### src/rtl/gshare_btb_branch_predictor_if.sv
// Signal bundle between fetch/execute and the gshare/BTB branch predictor.
interface gshare_btb_branch_predictor_if #(
    parameter int DATA_WIDTH = 32,
    parameter int GHR_BITS   = 6
);
    // Fetch performs one lookup per cycle and has no handshake; stall_f only freezes speculative
    // state. The update side is valid-only: upd_valid qualifies every upd_* field for exactly
    // one cycle, there is no ready, and the predictor accepts every valid update.
    logic [DATA_WIDTH-1:0] pc_f;
    logic [DATA_WIDTH-1:0] instr_f;
    logic                  stall_f;
    logic                  predict_taken_f;
    logic [DATA_WIDTH-1:0] branch_target_f;
    logic [GHR_BITS-1:0]   ghr_f;
    logic                  upd_valid;
    logic [DATA_WIDTH-1:0] upd_pc;
    logic                  upd_is_cond;
    logic                  upd_is_jal;
    logic                  upd_taken;
    logic [DATA_WIDTH-1:0] upd_target;
    logic                  upd_mispredict;
    logic [GHR_BITS-1:0]   upd_ghr;

    modport master (
        output pc_f, instr_f, stall_f,
        output upd_valid, upd_pc, upd_is_cond, upd_is_jal, upd_taken, upd_target,
        output upd_mispredict, upd_ghr,
        input  predict_taken_f, branch_target_f, ghr_f
    );

    modport slave (
        input  pc_f, instr_f, stall_f,
        input  upd_valid, upd_pc, upd_is_cond, upd_is_jal, upd_taken, upd_target,
        input  upd_mispredict, upd_ghr,
        output predict_taken_f, branch_target_f, ghr_f
    );
endinterface

### src/rtl/gshare_btb_branch_predictor.sv
// Gshare direction predictor with a tagged direct-mapped BTB and a speculative, repairable GHR.
// Define RAS_EN to add a return address stack that predicts JALR returns.
module gshare_btb_branch_predictor #(
    parameter int DATA_WIDTH = 32,
    parameter int BTB_ROWS   = 16,
    parameter int PHT_ROWS   = 64,
    parameter int GHR_BITS   = 6,
    parameter int CTR_BITS   = 2,
    parameter int RAS_DEPTH  = 4
) (
    input logic                          clk,
    input logic                          rst_n,
    gshare_btb_branch_predictor_if.slave bp
);
    localparam int IDX_BITS = $clog2(BTB_ROWS);
    localparam int PHT_BITS = $clog2(PHT_ROWS);
    localparam int TAG_BITS = DATA_WIDTH - IDX_BITS - 2;
    localparam logic [CTR_BITS-1:0] CTR_INIT = CTR_BITS'((1 << (CTR_BITS - 1)) - 1);
    localparam logic [CTR_BITS-1:0] CTR_MAX  = '1;
    localparam logic [6:0] OP_BRANCH = 7'b1100011;
    localparam logic [6:0] OP_JAL    = 7'b1101111;
    localparam logic [6:0] OP_JALR   = 7'b1100111;

    logic                  btb_valid_q  [BTB_ROWS];
    logic                  btb_valid_d  [BTB_ROWS];
    logic [TAG_BITS-1:0]   btb_tag_q    [BTB_ROWS];
    logic [TAG_BITS-1:0]   btb_tag_d    [BTB_ROWS];
    logic [DATA_WIDTH-1:0] btb_target_q [BTB_ROWS];
    logic [DATA_WIDTH-1:0] btb_target_d [BTB_ROWS];
    logic [CTR_BITS-1:0]   pht_q        [PHT_ROWS];
    logic [CTR_BITS-1:0]   pht_d        [PHT_ROWS];
    logic [GHR_BITS-1:0]   ghr_q, ghr_d;

    logic [6:0]            opcode_f;
    logic                  fetch_cond, fetch_jal;
    logic [IDX_BITS-1:0]   btb_idx_f, btb_idx_u;
    logic [TAG_BITS-1:0]   btb_tag_f, btb_tag_u;
    logic [PHT_BITS-1:0]   pht_idx_f, pht_idx_u;
    logic                  btb_hit_f;
    logic                  pred_taken;
    logic [DATA_WIDTH-1:0] pred_target;

    assign opcode_f   = bp.instr_f[6:0];
    assign fetch_cond = (opcode_f == OP_BRANCH);
    assign fetch_jal  = (opcode_f == OP_JAL);
    assign btb_idx_f  = bp.pc_f[IDX_BITS+1:2];
    assign btb_tag_f  = bp.pc_f[DATA_WIDTH-1:IDX_BITS+2];
    assign btb_idx_u  = bp.upd_pc[IDX_BITS+1:2];
    assign btb_tag_u  = bp.upd_pc[DATA_WIDTH-1:IDX_BITS+2];
    assign pht_idx_f  = bp.pc_f[PHT_BITS+1:2] ^ PHT_BITS'(ghr_q);
    assign pht_idx_u  = bp.upd_pc[PHT_BITS+1:2] ^ PHT_BITS'(bp.upd_ghr);
    assign btb_hit_f  = btb_valid_q[btb_idx_f] && (btb_tag_q[btb_idx_f] == btb_tag_f);

    logic unused_pc;
    assign unused_pc = &{1'b0, bp.pc_f[1:0], bp.upd_pc[1:0]};

`ifdef RAS_EN
    localparam int RAS_PTR_BITS = (RAS_DEPTH > 1) ? $clog2(RAS_DEPTH) : 1;

    logic [DATA_WIDTH-1:0]   ras_q [RAS_DEPTH];
    logic [DATA_WIDTH-1:0]   ras_d [RAS_DEPTH];
    logic [RAS_PTR_BITS-1:0] ras_ptr_q, ras_ptr_d, ras_top;
    logic [4:0]              rd_f, rs1_f;
    logic                    ras_push, ras_pop;

    assign rd_f     = bp.instr_f[11:7];
    assign rs1_f    = bp.instr_f[19:15];
    assign ras_top  = ras_ptr_q - 1'b1;
    assign ras_push = ((opcode_f == OP_JAL) || (opcode_f == OP_JALR)) &&
                      ((rd_f == 5'd1) || (rd_f == 5'd5));
    assign ras_pop  = (opcode_f == OP_JALR) && (rd_f == 5'd0) &&
                      ((rs1_f == 5'd1) || (rs1_f == 5'd5));

    // Pointer marks the next free slot; wrap silently overwrites the oldest return address.
    always_comb begin
        ras_d     = ras_q;
        ras_ptr_d = ras_ptr_q;
        if (!bp.stall_f) begin
            if (ras_push) begin
                ras_d[ras_ptr_q] = bp.pc_f + DATA_WIDTH'(4);
                ras_ptr_d        = ras_ptr_q + 1'b1;
            end else if (ras_pop) begin
                ras_ptr_d = ras_top;
            end
        end
    end

    always_ff @(posedge clk or negedge rst_n) begin
        if (!rst_n) ras_ptr_q <= '0;
        else        ras_ptr_q <= ras_ptr_d;
    end

    always_ff @(posedge clk) begin
        ras_q <= ras_d;
    end

    logic unused_instr;
    assign unused_instr = &{1'b0, bp.instr_f[31:20], bp.instr_f[14:12]};
`else
    logic unused_instr;
    assign unused_instr = &{1'b0, bp.instr_f[31:7], (RAS_DEPTH != 0)};
`endif

    always_comb begin
        pred_taken  = 1'b0;
        pred_target = bp.pc_f;
        if (btb_hit_f && (fetch_jal || (fetch_cond && pht_q[pht_idx_f][CTR_BITS-1]))) begin
            pred_taken  = 1'b1;
            pred_target = btb_target_q[btb_idx_f];
        end
`ifdef RAS_EN
        if (ras_pop) begin
            pred_taken  = 1'b1;
            pred_target = ras_q[ras_top];
        end
`endif
    end

    assign bp.predict_taken_f = pred_taken;
    assign bp.branch_target_f = pred_target;
    assign bp.ghr_f           = ghr_q;

    // Execute-stage repair outranks the speculative shift of the instruction now in fetch.
    always_comb begin
        ghr_d = ghr_q;
        if (bp.upd_valid && bp.upd_mispredict && bp.upd_is_cond)
            ghr_d = GHR_BITS'({bp.upd_ghr, bp.upd_taken});
        else if (bp.upd_valid && bp.upd_mispredict && bp.upd_is_jal)
            ghr_d = bp.upd_ghr;
        else if (fetch_cond && !bp.stall_f)
            ghr_d = GHR_BITS'({ghr_q, pred_taken});
    end

    always_comb begin
        pht_d = pht_q;
        if (bp.upd_valid && bp.upd_is_cond) begin
            if (bp.upd_taken && (pht_q[pht_idx_u] != CTR_MAX))
                pht_d[pht_idx_u] = pht_q[pht_idx_u] + 1'b1;
            else if (!bp.upd_taken && (pht_q[pht_idx_u] != '0))
                pht_d[pht_idx_u] = pht_q[pht_idx_u] - 1'b1;
        end
    end

    always_comb begin
        btb_valid_d  = btb_valid_q;
        btb_tag_d    = btb_tag_q;
        btb_target_d = btb_target_q;
        if (bp.upd_valid && bp.upd_taken && (bp.upd_is_cond || bp.upd_is_jal)) begin
            btb_valid_d[btb_idx_u]  = 1'b1;
            btb_tag_d[btb_idx_u]    = btb_tag_u;
            btb_target_d[btb_idx_u] = bp.upd_target;
        end
    end

    always_ff @(posedge clk or negedge rst_n) begin
        if (!rst_n) begin
            ghr_q        <= '0;
            pht_q        <= '{default: CTR_INIT};
            btb_valid_q  <= '{default: 1'b0};
            btb_tag_q    <= '{default: '0};
            btb_target_q <= '{default: '0};
        end else begin
            ghr_q        <= ghr_d;
            pht_q        <= pht_d;
            btb_valid_q  <= btb_valid_d;
            btb_tag_q    <= btb_tag_d;
            btb_target_q <= btb_target_d;
        end
    end
endmodule

### src/flat_wrapper.sv
// flat-port wrapper written by rule: the top's interface ports become plain ports
module gshare_btb_branch_predictor_flat 
#(
    parameter int DATA_WIDTH = 32,
    parameter int BTB_ROWS   = 16,
    parameter int PHT_ROWS   = 64,
    parameter int GHR_BITS   = 6,
    parameter int CTR_BITS   = 2,
    parameter int RAS_DEPTH  = 4
)
  (clk, rst_n, bp_pc_f, bp_instr_f, bp_stall_f, bp_upd_valid, bp_upd_pc, bp_upd_is_cond, bp_upd_is_jal, bp_upd_taken, bp_upd_target, bp_upd_mispredict, bp_upd_ghr, bp_predict_taken_f, bp_branch_target_f, bp_ghr_f);
  gshare_btb_branch_predictor_if #(.DATA_WIDTH(DATA_WIDTH), .GHR_BITS(GHR_BITS)) bp_i ();
  input logic clk;
  input logic rst_n;
  input wire logic [$bits(bp_i.pc_f)-1:0] bp_pc_f;
  input wire logic [$bits(bp_i.instr_f)-1:0] bp_instr_f;
  input wire logic [$bits(bp_i.stall_f)-1:0] bp_stall_f;
  input wire logic [$bits(bp_i.upd_valid)-1:0] bp_upd_valid;
  input wire logic [$bits(bp_i.upd_pc)-1:0] bp_upd_pc;
  input wire logic [$bits(bp_i.upd_is_cond)-1:0] bp_upd_is_cond;
  input wire logic [$bits(bp_i.upd_is_jal)-1:0] bp_upd_is_jal;
  input wire logic [$bits(bp_i.upd_taken)-1:0] bp_upd_taken;
  input wire logic [$bits(bp_i.upd_target)-1:0] bp_upd_target;
  input wire logic [$bits(bp_i.upd_mispredict)-1:0] bp_upd_mispredict;
  input wire logic [$bits(bp_i.upd_ghr)-1:0] bp_upd_ghr;
  output wire logic [$bits(bp_i.predict_taken_f)-1:0] bp_predict_taken_f;
  output wire logic [$bits(bp_i.branch_target_f)-1:0] bp_branch_target_f;
  output wire logic [$bits(bp_i.ghr_f)-1:0] bp_ghr_f;
  assign bp_i.pc_f = bp_pc_f;
  assign bp_i.instr_f = bp_instr_f;
  assign bp_i.stall_f = bp_stall_f;
  assign bp_i.upd_valid = bp_upd_valid;
  assign bp_i.upd_pc = bp_upd_pc;
  assign bp_i.upd_is_cond = bp_upd_is_cond;
  assign bp_i.upd_is_jal = bp_upd_is_jal;
  assign bp_i.upd_taken = bp_upd_taken;
  assign bp_i.upd_target = bp_upd_target;
  assign bp_i.upd_mispredict = bp_upd_mispredict;
  assign bp_i.upd_ghr = bp_upd_ghr;
  assign bp_predict_taken_f = bp_i.predict_taken_f;
  assign bp_branch_target_f = bp_i.branch_target_f;
  assign bp_ghr_f = bp_i.ghr_f;
  gshare_btb_branch_predictor #(.DATA_WIDTH(DATA_WIDTH), .BTB_ROWS(BTB_ROWS), .PHT_ROWS(PHT_ROWS), .GHR_BITS(GHR_BITS), .CTR_BITS(CTR_BITS), .RAS_DEPTH(RAS_DEPTH)) u_core (.clk(clk), .rst_n(rst_n), .bp(bp_i));
endmodule
### config.mk
export PLATFORM = asap7
export DESIGN_NAME = gshare_btb_branch_predictor_flat
export DESIGN_NICKNAME = d
export VERILOG_FILES = /design/src/rtl/gshare_btb_branch_predictor_if.sv /design/src/rtl/gshare_btb_branch_predictor.sv /design/src/flat_wrapper.sv
export SDC_FILE = /design/constraint.sdc
export NUM_CORES = 1
export LEC_CHECK = 0
export ABC_CLOCK_PERIOD_IN_PS = 900
export BUFFER_PORTS_ARGS = -buffer_cell BUFx2_ASAP7_75t_R
export CAP_MARGIN = 20
export CORE_MARGIN = 1.5
export CORE_UTILIZATION = 30
export CORNER = TC
export DETAILED_ROUTE_END_ITERATION = 16
export HOLD_SLACK_MARGIN = 15.0
export PLACE_DENSITY_LB_ADDON = 0.15
export REMOVE_ABC_BUFFERS = 1
export SYNTH_ARGS = -nofsm -noshare
export SYNTH_HDL_FRONTEND = slang
export SYNTH_SLANG_ARGS = --single-unit
### constraint.sdc
# times in ps, capacitances in fF
create_clock -name clk -period 900 [get_ports clk]
set_clock_uncertainty 10 [all_clocks]
set_input_delay 135 -clock clk [delete_from_list [all_inputs] [get_ports clk]]
set_output_delay 135 -clock clk [all_outputs]
set_load 0.5 [all_outputs]
# == Yosys cells after proc, flatten, opt, wreduce, memory -nomap -nowiden ==
# Index checks and enable logic that the tools add are counted.
# word_totals
wordCells,188
register_bits,1078
out_inout_bits,39
# op_classes
n_reduce_logical,22
muxes,34
n_lt_le_gt_ge,6
eq_ne,4
add_sub_neg,2
bitwise_logic,7
# op_table
op,count
bitwise mux 512 bit,1
bitwise mux 416 bit,1
bitwise mux 128 bit,2
2-to-1 mux 128 bit,2
binary-select mux 32 bit (select 4 bit),1
demux 32 bit (select 4 bit),1
2-to-1 mux 32 bit,4
binary-select mux 26 bit (select 4 bit),1
demux 26 bit (select 4 bit),1
2-to-1 mux 26 bit,3
equality test 26 bit,1
binary-select mux 2 bit (select 6 bit),2
2-to-1 mux 6 bit,3
OR 16 bit,1
"equality test 7 bit, second input constant",2
">= comparator 7 bit, second input constant",2
logical AND 1 bit,14
inverter 6 -> 7 bit,2
demux 2 bit (select 6 bit),1
XOR 6 bit,2
">= comparator 5 bit, second input constant",2
2-to-1 mux 2 bit,5
inverter 4 -> 5 bit,2
"less-than comparator 7 x 1 -> 1 bit, second input constant",1
other kinds (12),18

# == Longest topological paths before layout ==
# Gate-level depths: netlist of run 1.
# depth
ltp_word,12
depth_mapped,15
mapped_depth_nobuf,10

# == Worst setup path after synthesis of run 1 ==
# No wires, ideal clock.
# synth_path
kind,input-to-output
startpoint,input bp_pc_f[2]
endpoint,output bp_branch_target_f[5]
path_slack_ps,240.8
arrival_time_ps,514.2
t_required_ps,755.0
path_stages,14
path_cell_list,BUFx6f BUFx3 BUFx3 NAND2x1 OA211x2 OR3x1 AND3x1 OAI21x1 AND5x1 AND4x1 AND4x2 BUFx3 AND5x1 OAI22x1
# synth_between
elab_chain_cells,9
elab_cells_between_ends,21
cone_classes,1 x eq/ne; 13 x mux; 3 x bitwise; 4 x reduce/logical
# synth_lines
item,line,text
from (decl),flat_wrapper.sv:15,input wire logic [$bits(bp_i.pc_f)-1:0] bp_pc_f;
XOR 6 bit,gshare_btb_branch_predictor.sv:50,assign pht_idx_f = bp.pc_f[PHT_BITS+1:2] ^ PHT_BITS'(ghr_q);
inverter 6 -> 7 bit (implied by the code),gshare_btb_branch_predictor.sv:107,if (btb_hit_f && (fetch_jal || (fetch_cond && pht_q[pht_idx_f][CTR_BITS-1]))) begin
binary-select mux 2 bit (select 6 bit),gshare_btb_branch_predictor.sv:107,
2-to-1 mux 2 bit (implied by the code) (2 in a row),gshare_btb_branch_predictor.sv:107,
logical AND 1 bit,gshare_btb_branch_predictor.sv:107,
logical OR 1 bit,gshare_btb_branch_predictor.sv:107,
logical AND 1 bit,gshare_btb_branch_predictor.sv:107,
2-to-1 mux 32 bit (*),gshare_btb_branch_predictor.sv:107,
to (decl),flat_wrapper.sv:27,output wire logic [$bits(bp_i.branch_target_f)-1:0] bp_branch_target_f;
# Every way passes the cells marked *; elsewhere a longest branch is shown, timed or not. The select of a mux whose other input is x is not followed.

# == Final worst setup path of run 1 ==
# layout_path
startpoint,input bp_pc_f[3]
endpoint,output bp_branch_target_f[15]
# Same word-level chain as after synthesis.

==> results of run 1 <==
-- worst reg2reg max path, stage delays in order (launching register included) --
cell,delay [ps]
DFFASRHQNx1,87
XOR2x2,78
OA211x2,65
OR3x1,30
OA211x2,35
OR3x1,29
AO33x2,49
OA211x2,44
NAND2x2,43
BUFx3,57
OAI21x1,18
-- cell usage after synthesis (all sizes together) --
cell | n | share of area, %
AND2 | 47 | 0.48
AND3 | 264 | 2.7
AND4 | 32 | 0.39
AND5 | 6 | 0.10
AO21 | 1026 | 11
AO211 | 2 | 0.055
AO221 | 7 | 0.12
AO222 | 4 | 0.082
AO31 | 2 | 0.055
AO32 | 1 | 0.014
AO33 | 1 | 0.017
AOI21 | 129 | 1.8
AOI22 | 7 | 0.12
AOI221 | 1 | 0.024
BUF | 544 | 4.8
DFFASRHQN | 1078 | 48
INV | 545 | 2.8
NAND2 | 545 | 5.6
NAND3 | 5 | 0.094
NOR2 | 949 | 9.8
OA21 | 28 | 0.34
OA211 | 519 | 7.1
OA22 | 9 | 0.15
OA222 | 7 | 0.14
OA31 | 4 | 0.10
OA33 | 4 | 0.069
OAI21 | 43 | 0.59
OAI22 | 1 | 0.017
OR2 | 18 | 0.19
OR3 | 249 | 2.6
OR4 | 45 | 0.54
TIEHI | 1 | 0.0051
XNOR2 | 19 | 0.36
XOR2 | 12 | 0.23
-- final cells by class --
| type | count | area [um2] |
|---|---|---|
| tie cells | 1078 | 47.2 |
| clock buffers | 107 | 35.2 |
| well taps | 590 | 17.2 |
| clock inverters | 19 | 2.42 |
| fillers | 13400 | 1870 |
| multi-input cells | 3986 | 378 |
| flip-flops and latches | 1078 | 409 |
| repair buffers | 296 | 27.9 |
| inverters | 545 | 24.2 |
-- worst paths after layout --
kind,from,end,slack (ps)
min in group clk,u_core.pht_q[44]$_DFFE_PN1P_,u_core.pht_q[44]$_DFFE_PN1P_,47
min,rst_n,u_core.pht_q[125]$_DFFE_PN0P_,41
min reg2reg,u_core.pht_q[44]$_DFFE_PN1P_,u_core.pht_q[44]$_DFFE_PN1P_,47
max,bp_pc_f[3],bp_branch_target_f[15],27
max reg2reg,u_core.bp.ghr_f[1]$_DFFE_PN0P_,u_core.bp.ghr_f[0]$_DFFE_PN0P_,352
max in group asynchronous,rst_n,u_core.pht_q[24]$_DFFE_PN1P_,534
-- logic make-up after synthesis --
| family | share of synthesized area [%] |
|---|---|
| XOR/XNOR | 0.588 |
| AO/OA/AOI/OAI | 21.3 |
| flip-flops | 48.0 |
| AND/OR/NAND/NOR | 22.4 |
| buffers and inverters | 7.58 |
| other | 0.00514 |
-- metrics by stage --
stage / hold WS (ps) / instance area, um2
finish: 41.5 / 940
detailed placement: 47.4 / 902
CTS: 26.9 / 939
global placement: 47.2 / 902
global route: 41.3 / 940
floorplan: 45.2 / 857
-- power breakdown --
group | switching (mW) | total [mW] | internal, mW
Sequential | 0.271 | 2.04 | 1.77
Clock | 0.553 | 1.43 | 0.875
Combinational | 0.523 | 1.14 | 0.616
Total | 1.35 | 4.61 | 3.26
-- flip-flops by register name, indices dropped and copies added (netlist names) --
name	flops
u_core.bp.ghr_f	6
u_core.btb_tag_q	416
u_core.btb_target_q	512
u_core.btb_valid_q	16
u_core.pht_q	128
-- timing repair --
action | 4_1_cts | 5_1_grt
setup buffers | 0 | 0
endpoints found under the hold margin | 3 | 0
resized for setup | 0 | 4
hold buffers | 1 | 0
endpoints found under the setup margin | 0 | 16
-- routing by layer --
layer	wire, um	global-route usage, %	up-vias	part of all wire [%]
M1	-	-	21200	-
M2	10100	22.0	36100	42
M4	1700	1.61	266	7.1
M6	0	0	0	0
M7	0	0	-	0
M5	536	1.49	0	2.2
M3	11500	17.7	2849	48
==> metrics.md, run 1 <==
| Metric | Value |
|---|---|
| Number of global-route vias before repair | between 50000 and 60000 |
| Final Wtd Congestion | about 0.56 |
| Std-Cell Rows | a little under 200 |
| Data required, critical path | about 760 ps |
| Initial core utilization | a little under a third |
| Ports | 181 |
| CTS root buf | BUFx16f |
| Worst-Skew Late Latency | about 100 ps |
| Residual DRC | 0 |
| PortBufs | roughly 150 |
| Setup-failing EPs final | 0 |
| DRT Pass-1 Iters | 4 |
| H-tree depth | 3 |
| Achievable Freq | about 1.1 GHz |
| Area delta synth->final | 10.5% |
| MaxCap Viol Count | 0 |
| Commonest cells after routing, fill and taps aside | DFFASRHQNx1, TIEHIx1, AO21x1 |
| Pwr/cell area | about 5000 nW/um2 |
| Total grt overflow | 0 |
| Clk sinks | ~1100 |
| Sequential fraction of the synthesis area | between 40 and 50% |
| Slowest cell on the critical path | OA211x2 |
| Die area | ~3200 um2 |
| Die Wd | between 50 and 60 um |
| Gr usage total | 8.78% |
| Layout cell share with drive strength beyond 1 | around 16% |
| Crit. End Element | output port |
| Crit path max fanout | 69 |
| Placed insts | about 7600 |
| DR vias/cell | 7.85 |
| Final Hold Fails | 0 |
| Post-layout util | between 30% and 40% |
| Final worst-path setup slack | about 27 ps |
| Min Tclk post-route | between 800 and 900 ps |
| Worst-margin pin slew | between 200 and 300 ps |
| RSZ-0062 raised after global routing | false |
| DP Wirelength | 14000 um |
| Yosys cell types | 42 |
| Final Max Slew Viols | 0 |
| Tcrit/Tclk final | between 90 and 100% |
| Diodes inserted | 0 |
| CTS Buffer Depth | 3 |
| Setup crit start kind | input pin |
| Drt total wl | about 24000 um |
| Outcome | finished clean |
| Setup TNS | 0 ps |
| Nets | between 7000 and 8000 |
| Peak supply drop | ~0.0023 V |
| Num CTS Buffers | 69 |
| #FFs+latches synth | between 1000 and 1500 |
| First-pass GRT wire length | ~34000 um |
| Die Y-Extent | 56.2 um |
| Largest net degree at the start of global routing | roughly 120 |
| Via count | 60400 |
| Kind of critical path | in2out |
| Rel. slew slack | 20.0% |
| Worst stage delay on the critical path | 86 ps |
| Final cell count without fillers | slightly below 8000 |
| Leakage | approximately 600 nW |
| DP Worst Slack | around 30 ps |
| Post-Syn Area per Cell | around 0.14 um2 |
| CTS tree | built |
| DR WL/cell | ~3.1 um |
| Design Power | 4.61 mW |
| CP Cell Sequence | BUFx5 -> BUFx6f -> OA211x2 -> OR3x1 -> AND3x1 -> OAI21x1 -> AND5x1 -> AND4x1 -> AND4x2 -> BUFx6f -> OA211x2 -> AO21x1 -> BUFx2 |
| Hold crit path type | in2async |
| Crit path DAT | ~730 ps |
| Crit-path leading delay family | simple AND/OR/NAND/NOR gates |
| Initial DRC Count | between 1500 and 2000 |
| Worst-path clk slew | roughly 16 ps |
| Core ar. | between 2000 and 3000 um2 |
| Crit path buffers/inverters | 4 |
| CP Depth | 13 |
| Routed Antenna Nets | 0 |
| Post-Syn Instances | 6154 |
| Yosys warns | 1 |
| Mapped cell area | 851 um2 |
| Reg2reg path depth | 10 |
Note: power is estimated with default switching activity, not from simulation.
==> run 2, diff against run 1 <==
Settings changed: ABC_AREA from default to 1, CORE_ASPECT_RATIO from default to 0.8.
==> run 2 against run 1 <==
The flow now finishes with violations (max-slew violations). Count of clock-buffer cells in the layout shrank 7. Critical path depth grew 5. Non-clock buffer count grew 20. Utilization shrank 0.44 points. First-iteration DRC count shrank 10%. Final area grew 8.7%. Highest routed layer unchanged. Final cell count grew 9.1%. Sequential share of layout area shrank 3.5 points.
==> metrics.md, run 2 <==
| Metric | Value |
|---|---|
| Post-Syn Area per Cell | 0.136 um2 (-1.7%) |
| Commonest cells after routing, fill and taps aside | NAND2x1, DFFASRHQNx1, TIEHIx1 |
| Worst-margin pin slew | 384 ps (+128 ps) |
| Setup bufs post-CTS | 0 (unchanged) |
| Core ar. | 3100 um2 (+10%) |
| Std-Cell Rows | 184 (-6.1%) |
| Synth top area share | 43.6% (-4.4 points) |
| Area delta synth->final | 9.12% |
| Setup crit start kind | input pin |
| CTS root buf | BUFx16f |
| RSZ-0062 raised after global routing | false |
| Most frequent CP cell | NAND2x1 |
| DR WL/cell | 3.21 um (+3.6%) |
| Leakage | 711 nW (+19%) |
| Initial core utilization | 30.2% (about the same) |
| Worst-Skew Late Latency | 110 ps (+7 ps) |
| Clk sinks | 1078 (unchanged) |
| Post-CTS Hold Buffers | 0 (-1) |
| Final Hold Fails | 0 (unchanged) |
| Biggest register | u_core.btb_target_q |
| H-tree depth | 3 (unchanged) |
| Post-Syn Instances | 6898 (+12%) |
| Worst-path clk slew | 16 ps (about the same) |
| PortBufs | 153 (unchanged) |
| Routed Antenna Nets | 0 (unchanged) |
| Post-synth top area cell | DFFASRHQNx1 |
| Via count | 66700 (+10%) |
| Slowest cell on the critical path | INVx8 |
| Yosys warns | 1 (unchanged) |
| Num CTS Buffers | 67 (-2.9%) |
| Reg power frac | 40.5% (-3.8 points) |
| Commonest non-fill, non-tap cell in the layout | NAND2x1 |
| Combinational Power Share | 25.9% (+1.2 points) |
| CTS tree | built |
| Crit path max fanout | 50 (-28%) |
| Switching part of the total | 31.4% (+2.2 points) |
| Setup-failing EPs final | 0 (unchanged) |
| Drt total wl | 27000 um (+13%) |
| Max Used Layer | M5 |
| Die area | 3470 um2 (+9.7%) |
| Data required, critical path | 755 ps (about the same) |
| Gr usage total | 9.09% (+0.30 points) |
| DP Worst Slack | 52.8 ps (+23.5 ps) |
| Top post-synthesis cells by count | NAND2x1, DFFASRHQNx1, AO21x1 |
| Routed length on M2 | 12000 um (+19%) |
| Peak supply drop | 0.00168 V (-27%) |
| Mapped cell area | 937 um2 (+10%) |
| Sequential fraction of the synthesis area | 43.6% (-4.4 points) |
| Final Max Slew Viols | 104 (+104) |
| Residual DRC | 0 (unchanged) |
| Clock Power Share | 33.6% (+2.6 points) |
| Outcome | complete, but fails checks |
| Yosys cell types | 34 (-19%) |
| DR vias/cell | 7.95 (+1.3%) |
| CP Cell Sequence | BUFx8 -> INVx8 -> BUFx3 -> AOI21x1 -> AOI21x1 -> OAI21x1 -> NAND2x1 -> INVx1 -> OAI21x1 -> NAND2x1 -> NAND2x1 -> NOR3x1 -> NAND2x1 -> NOR3x2 -> BUFx6f -> NAND2x1 -> OA21x2 -> BUFx2 |
| Failing checks | max-slew violations |
| Achievable Freq | 1.14 GHz (-0.26%) |
| Dominant synthesized flop cell | DFFASRHQNx1 |
| Post-route cell area | 1020 um2 (+8.7%) |
| M4 wire len | 1700 um (about the same) |
| Die Y-Extent | 53.0 um (-5.8%) |
| Kind of critical path | in2out |
| DP Wirelength | 15900 um (+14%) |
| Rel. slew slack | -20.1% (-40 points) |
| Pwr/cell area | 4240 nW/um2 (-14%) |
| Number of flip-flops in the largest register | 512 (unchanged) |
| Dpl cell area | 983 um2 (+9.0%) |
| Final Wtd Congestion | 0.553 (-0.43%) |
| Internal power | 2.97 mW (-8.9%) |
| Tcrit/Tclk final | 97.2% (+0.26 points) |
| Total grt overflow | 0 (unchanged) |
| Crit path DAT | 730 ps (+2 ps) |
| Top-count cell post-synth | NAND2x1 |
| Min Tclk post-route | 875 ps (+2.30 ps) |
| Die Wd | 65.5 um (+16%) |
| Post-cts sizing count | 0 (unchanged) |
| Hold crit path type | in2async |
| First-pass GRT wire length | 38400 um (+12%) |
| #FFs+latches synth | 1078 (unchanged) |
| DRT Pass-1 Iters | 4 (unchanged) |
| Final worst-path setup slack | 24.8 ps (-2.30 ps) |
| Nets | 7929 (+10%) |
| Number of global-route vias before repair | 58300 (+12%) |
| Largest registers | u_core.btb_target_q x512, u_core.btb_tag_q x416, u_core.pht_q x128 |
| MaxCap Viol Count | 0 (unchanged) |
| Sw Pwr | 1.36 mW (+0.98%) |
| Layout cell share with drive strength beyond 1 | 16.3% (+0.74 points) |
| Ranking of synthesized cells by area | DFFASRHQNx1, NAND2x1, AO21x1 |
| Crit. End Element | output port |
| Ports | 181 (unchanged) |
| Initial DRC Count | 1352 (-10%) |
| Diodes inserted | 0 (unchanged) |
| CTS Buffer Depth | 3 (unchanged) |
| Worst stage delay on the critical path | 80 ps (-6 ps) |
| Largest net degree at the start of global routing | 121 (unchanged) |
| Synth async-reset ratio | 100% (unchanged) |
| WL M3 | 12700 um (+10%) |
[run 2: changes by cell type after synthesis, sizes merged, moves of 32 or more]
cell,delta
AND2,+110
OR4,-45
OR3,-243
OA21,+624
OAI21,+524
AND3,-202
NOR2,-384
NAND2,+541
AND4,-32
OA211,-514
AOI21,+327
[run 2: power groups by stage]
stage	Sequential [mW]	Combinational (mW)	Clock (mW)
2_1_floorplan	1.76	0.925	0
3_3_place_gp	1.78	1.11	0
3_5_place_dp	1.78	1.12	0
4_1_cts	1.76	1.12	1.47
5_1_grt	1.77	1.18	1.52
6_report	1.76	1.12	1.45
[run 2: per-layer routing]
layer,vias to the layer above,GRT usage [%]
M7,-,0
M6,0,0
M4,250,1.41
M5,0,1.35
M1,23300,-
M3,3002,17.8
M2,40200,23.8
[run 2: through the flow]
stage | setup TNS [ps] | util (%) | hold WS (ps) | power, mW | std cells
6_report | 0 | 33.0 | 28.0 | 4.33 | 8396
4_1_cts | 0 | 32.9 | 22.4 | 4.35 | 8393
5_1_grt | 0 | 33.0 | 17.0 | 4.47 | 8396
3_5_place_dp | 0 | 31.7 | 45.5 | 2.90 | 8269
2_1_floorplan | -92622 | - | 43.2 | 2.69 | 7402
3_3_place_gp | 0 | 31.7 | 44.9 | 2.90 | 8269
[run 2: area by class of cell]
class / instances / area (um2)
clock buffers: 100 / 35.1
clock inverters: 24 / 3.03
fillers: 14600 / 2080
inverters: 568 / 25.3
multi-input cells: 4678 / 455
flip-flops and latches: 1078 / 409
well taps: 554 / 16.2
tie cells: 1078 / 47.2
repair buffers: 316 / 32.2
[run 2: cells by family (layout without fill, tap and decap cells)]
group                  after synthesis  in the layout  share of synthesized area, %
XOR/XNOR                            16             16                         0.274
buffers and inverters             1141           1008                          7.83
other                                1           1078                       0.00467
flip-flops                        1078           1078                          43.6
AND/OR/NAND/NOR                   1923           1923                          18.3
AO/OA/AOI/OAI                     2739           2739                          30.0
[run 2: worst paths after layout]
| path | start | to | slack, ps | cells past startpoint |
|---|---|---|---|---|
| worst max-delay path | bp_pc_f[3] | bp_branch_target_f[14] | 25 | 18 |
| worst min-delay path | rst_n | u_core.btb_tag_q[399]$_DFFE_PN0P_ | 28 | 1 |
| worst max register to register | u_core.bp.ghr_f[2]$_DFFE_PN0P_ | u_core.bp.ghr_f[0]$_DFFE_PN0P_ | 358 | 13 |
| worst min register to register | u_core.btb_valid_q[13]$_DFFE_PN0P_ | u_core.btb_valid_q[13]$_DFFE_PN0P_ | 46 | 1 |
| max in group asynchronous | rst_n | u_core.btb_target_q[91]$_DFFE_PN0P_ | 561 | 3 |
| min in group clk | u_core.btb_valid_q[13]$_DFFE_PN0P_ | u_core.btb_valid_q[13]$_DFFE_PN0P_ | 46 | 1 |
[run 2: worst max-delay path, delay by kind of cell]
kind                   cells  cell delay, ps
AO/OA/AOI/OAI              5             100
buffers and inverters      6             237
AND/OR/NAND/NOR            7             154
==> run 3, diff against run 2 <==
Settings changed: GPL_TIMING_DRIVEN from default to 0.
==> run 3 against run 2 <==
The flow now finishes without violations. First-iteration DRC count fell by 3.6%. Final cell count rose by 3.5%. Flip-flop and latch count did not move. Count of clock-buffer cells in the layout fell by 4. Utilization rose by 2.5 points. Non-clock buffer count rose by 289. Global-route usage rose by 0.75 points. Die area did not move. Via count rose by 5.2%. Critical path type unchanged.
==> metrics.md, run 3 (synthesis gave the netlist of run 2 again) <==
| Metric | Value |
|---|---|
| Final cell count without fillers | 8688 (+3.5%) |
| Multi-input logic area | 457 um2 (+0.36%) |
| DR vias/cell | 8.08 (+1.7%) |
| Routed length on M2 | 13100 um (+8.5%) |
| Die Wd | 65.5 um (unchanged) |
| Routed Antenna Nets | 0 (unchanged) |
| Setup crit start kind | input pin |
| Ports | 181 (unchanged) |
| H-tree depth | 3 (unchanged) |
| Setup-failing EPs final | 0 (unchanged) |
| Drt total wl | 29900 um (+11%) |
| Layout cell share with drive strength beyond 1 | 19.5% (+3.2 points) |
| PortBufs | 153 (unchanged) |
| Via count | 70200 (+5.2%) |
| M4 wire len | 2520 um (+49%) |
| Worst-margin pin slew | 279 ps (-105 ps) |
| Area delta synth->final | 17.5% |
| CTS tree | built |
| Tcrit/Tclk final | 98.4% (+1.2 points) |
| Final Hold Fails | 0 (unchanged) |
| Min Tclk post-route | 886 ps (+10.5 ps) |
| Pwr/cell area | 4020 nW/um2 (-5.3%) |
| Nets | 8225 (+3.7%) |
| Post-CTS Hold Buffers | 0 (unchanged) |
| Die Y-Extent | 53.0 um (unchanged) |
| Num CTS Buffers | 67 (unchanged) |
| Crit path max fanout | 93 (+86%) |
| Achievable Freq | 1.13 GHz (-1.2%) |
| Die area | 3470 um2 (unchanged) |
| DRT Pass-1 Iters | 4 (unchanged) |
| Total grt overflow | 0 (unchanged) |
| WL M3 | 13700 um (+8.5%) |
| Worst-path clk slew | 16 ps (about the same) |
| CTS Buffer Depth | 3 (unchanged) |
| Core ar. | 3100 um2 (unchanged) |
| Number of flip-flops in the largest register | 512 (unchanged) |
| Crit path DAT | 741 ps (+11 ps) |
| Biggest register | u_core.btb_target_q |
| DP Wirelength | 17600 um (+11%) |
| Final Max Slew Viols | 0 (-100%) |
| Residual DRC | 0 (unchanged) |
| Hold crit path type | reg2reg |
| Rel. slew slack | 12.7% (+33 points) |
| Std-Cell Rows | 184 (unchanged) |
| Outcome | finished clean |
| Kind of critical path | in2out |
| Largest registers | u_core.btb_target_q x512, u_core.btb_tag_q x416, u_core.pht_q x128 |
| Final Wtd Congestion | 0.538 (-2.7%) |
| Diodes inserted | 0 (unchanged) |
| MaxCap Viol Count | 0 (unchanged) |
| Leakage | 876 nW (+23%) |
| Worst-Skew Late Latency | 106 ps (-4 ps) |
| Sequential cell area | 409 um2 (unchanged) |
| CTS root buf | BUFx16f |
| DR WL/cell | 3.44 um (+7.1%) |
| Largest net degree at the start of global routing | 94 (-22%) |
| Initial DRC Count | 1303 (-3.6%) |
| Initial core utilization | 30.2% (unchanged) |
| Fillers | 14600 (-0.55%) |
| Crit. End Element | output port |
| Clk sinks | 1078 (unchanged) |
| Peak supply drop | 0.00216 V (+28%) |
| Design Power | 4.42 mW (+2.0%) |
| First-pass GRT wire length | 41000 um (+6.7%) |
| Gr usage total | 9.84% (+0.75 points) |
| Data required, critical path | 755 ps (about the same) |
| Commonest cells after routing, fill and taps aside | DFFASRHQNx1, TIEHIx1, NAND2x1 |
| Placed insts | 8360 (+1.1%) |
| Setup TNS | 0 ps (unchanged) |
| Number of global-route vias before repair | 58800 (+0.97%) |
run 3: cell count changes in the layout (fill, tap and decap cells not counted), moves of 5 or more:
cell        delta
CKINVDCx16     +5
NAND2x1       -14
BUFx24        +36
BUFx6f        +15
BUFx16f       +92
NAND2x2       +14
BUFx12         +7
BUFx10        +95
BUFx3         +19
BUFx12f       +13
run 3: what timing repair did:
action                     4_1_cts  5_1_grt
setup buffers                   58       83
pin swaps                       49       52
cloned                          51       21
resized for setup               63       33
setup endpoints to repair       33       32
run 3: worst paths after layout:
path | cells after the start | from | slack [ps] | endpoint
max | 18 | bp_pc_f[2] | 14 | bp_branch_target_f[8]
min | 1 | u_core.btb_valid_q[13]$_DFFE_PN0P_ | 45 | u_core.btb_valid_q[13]$_DFFE_PN0P_
max reg2reg | 17 | u_core.pht_q[96]$_DFFE_PN1P_ | 321 | u_core.pht_q[47]$_DFFE_PN0P_
min reg2reg | 1 | u_core.btb_valid_q[13]$_DFFE_PN0P_ | 45 | u_core.btb_valid_q[13]$_DFFE_PN0P_
max in group asynchronous | 7 | rst_n | 375 | u_core.btb_target_q[223]$_DFFE_PN0P_
min in group asynchronous | 2 | rst_n | 55 | u_core.pht_q[105]$_DFFE_PN0P_
run 3: final cells by class:
class | instances | share of cell area (%)
timing repair inverter | 3 | 0.0318
tap | 554 | 1.47
timing repair buffer | 605 | 9.84
clock buffer | 96 | 3.03
multi-input combinational | 4682 | 41.5
clock inverter | 24 | 0.362
sequential | 1078 | 37.1
tie | 1078 | 4.28
inverter | 568 | 2.40
run 3: critical path, cell delays in order:
cell	delay, ps
BUFx16f	19
BUFx24	34
BUFx24	53
BUFx24	29
NAND2x2	42
AOI21x1	19
OAI21x1	14
NAND2x1	17
AO21x2	37
NAND3x1	23
NOR3x1	21
NAND2x1	23
NOR3x2	29
BUFx16f	33
BUFx12f	22
NAND2x2	23
OA21x2	25
BUFx3	16
run 3: routing by layer:
metal | vias to the layer above | share of wire (%) | track usage [%]
M7 | - | 0 | 0
M6 | 0 | 0 | 0
M5 | 0 | 1.9 | 1.25
M4 | 286 | 8.4 | 1.95
M3 | 3856 | 46 | 18.8
M2 | 42200 | 44 | 26.1
M1 | 23900 | - | -
run 3: power by group:
group / switching, mW / leakage [nW] / internal, mW
combinational: 0.642 / 619 / 0.593
sequential: 0.179 / 199 / 1.58
clock: 0.579 / 57.6 / 0.848
total: 1.40 / 876 / 3.02
run 3: stage by stage:
step / hold slack [ps] / cell area (um2) / util [%] / setup WS, ps
final: 45.0 / 1100 / 35.5 / 14.4
after floorplan: 43.2 / 936 / - / -671
after detailed placement: 44.8 / 1030 / 33.1 / -272
after global routing: 40.2 / 1100 / 35.5 / -6.72
after global placement: 44.9 / 963 / 31.1 / -5072
after CTS: 26.9 / 1090 / 35.1 / 1.11
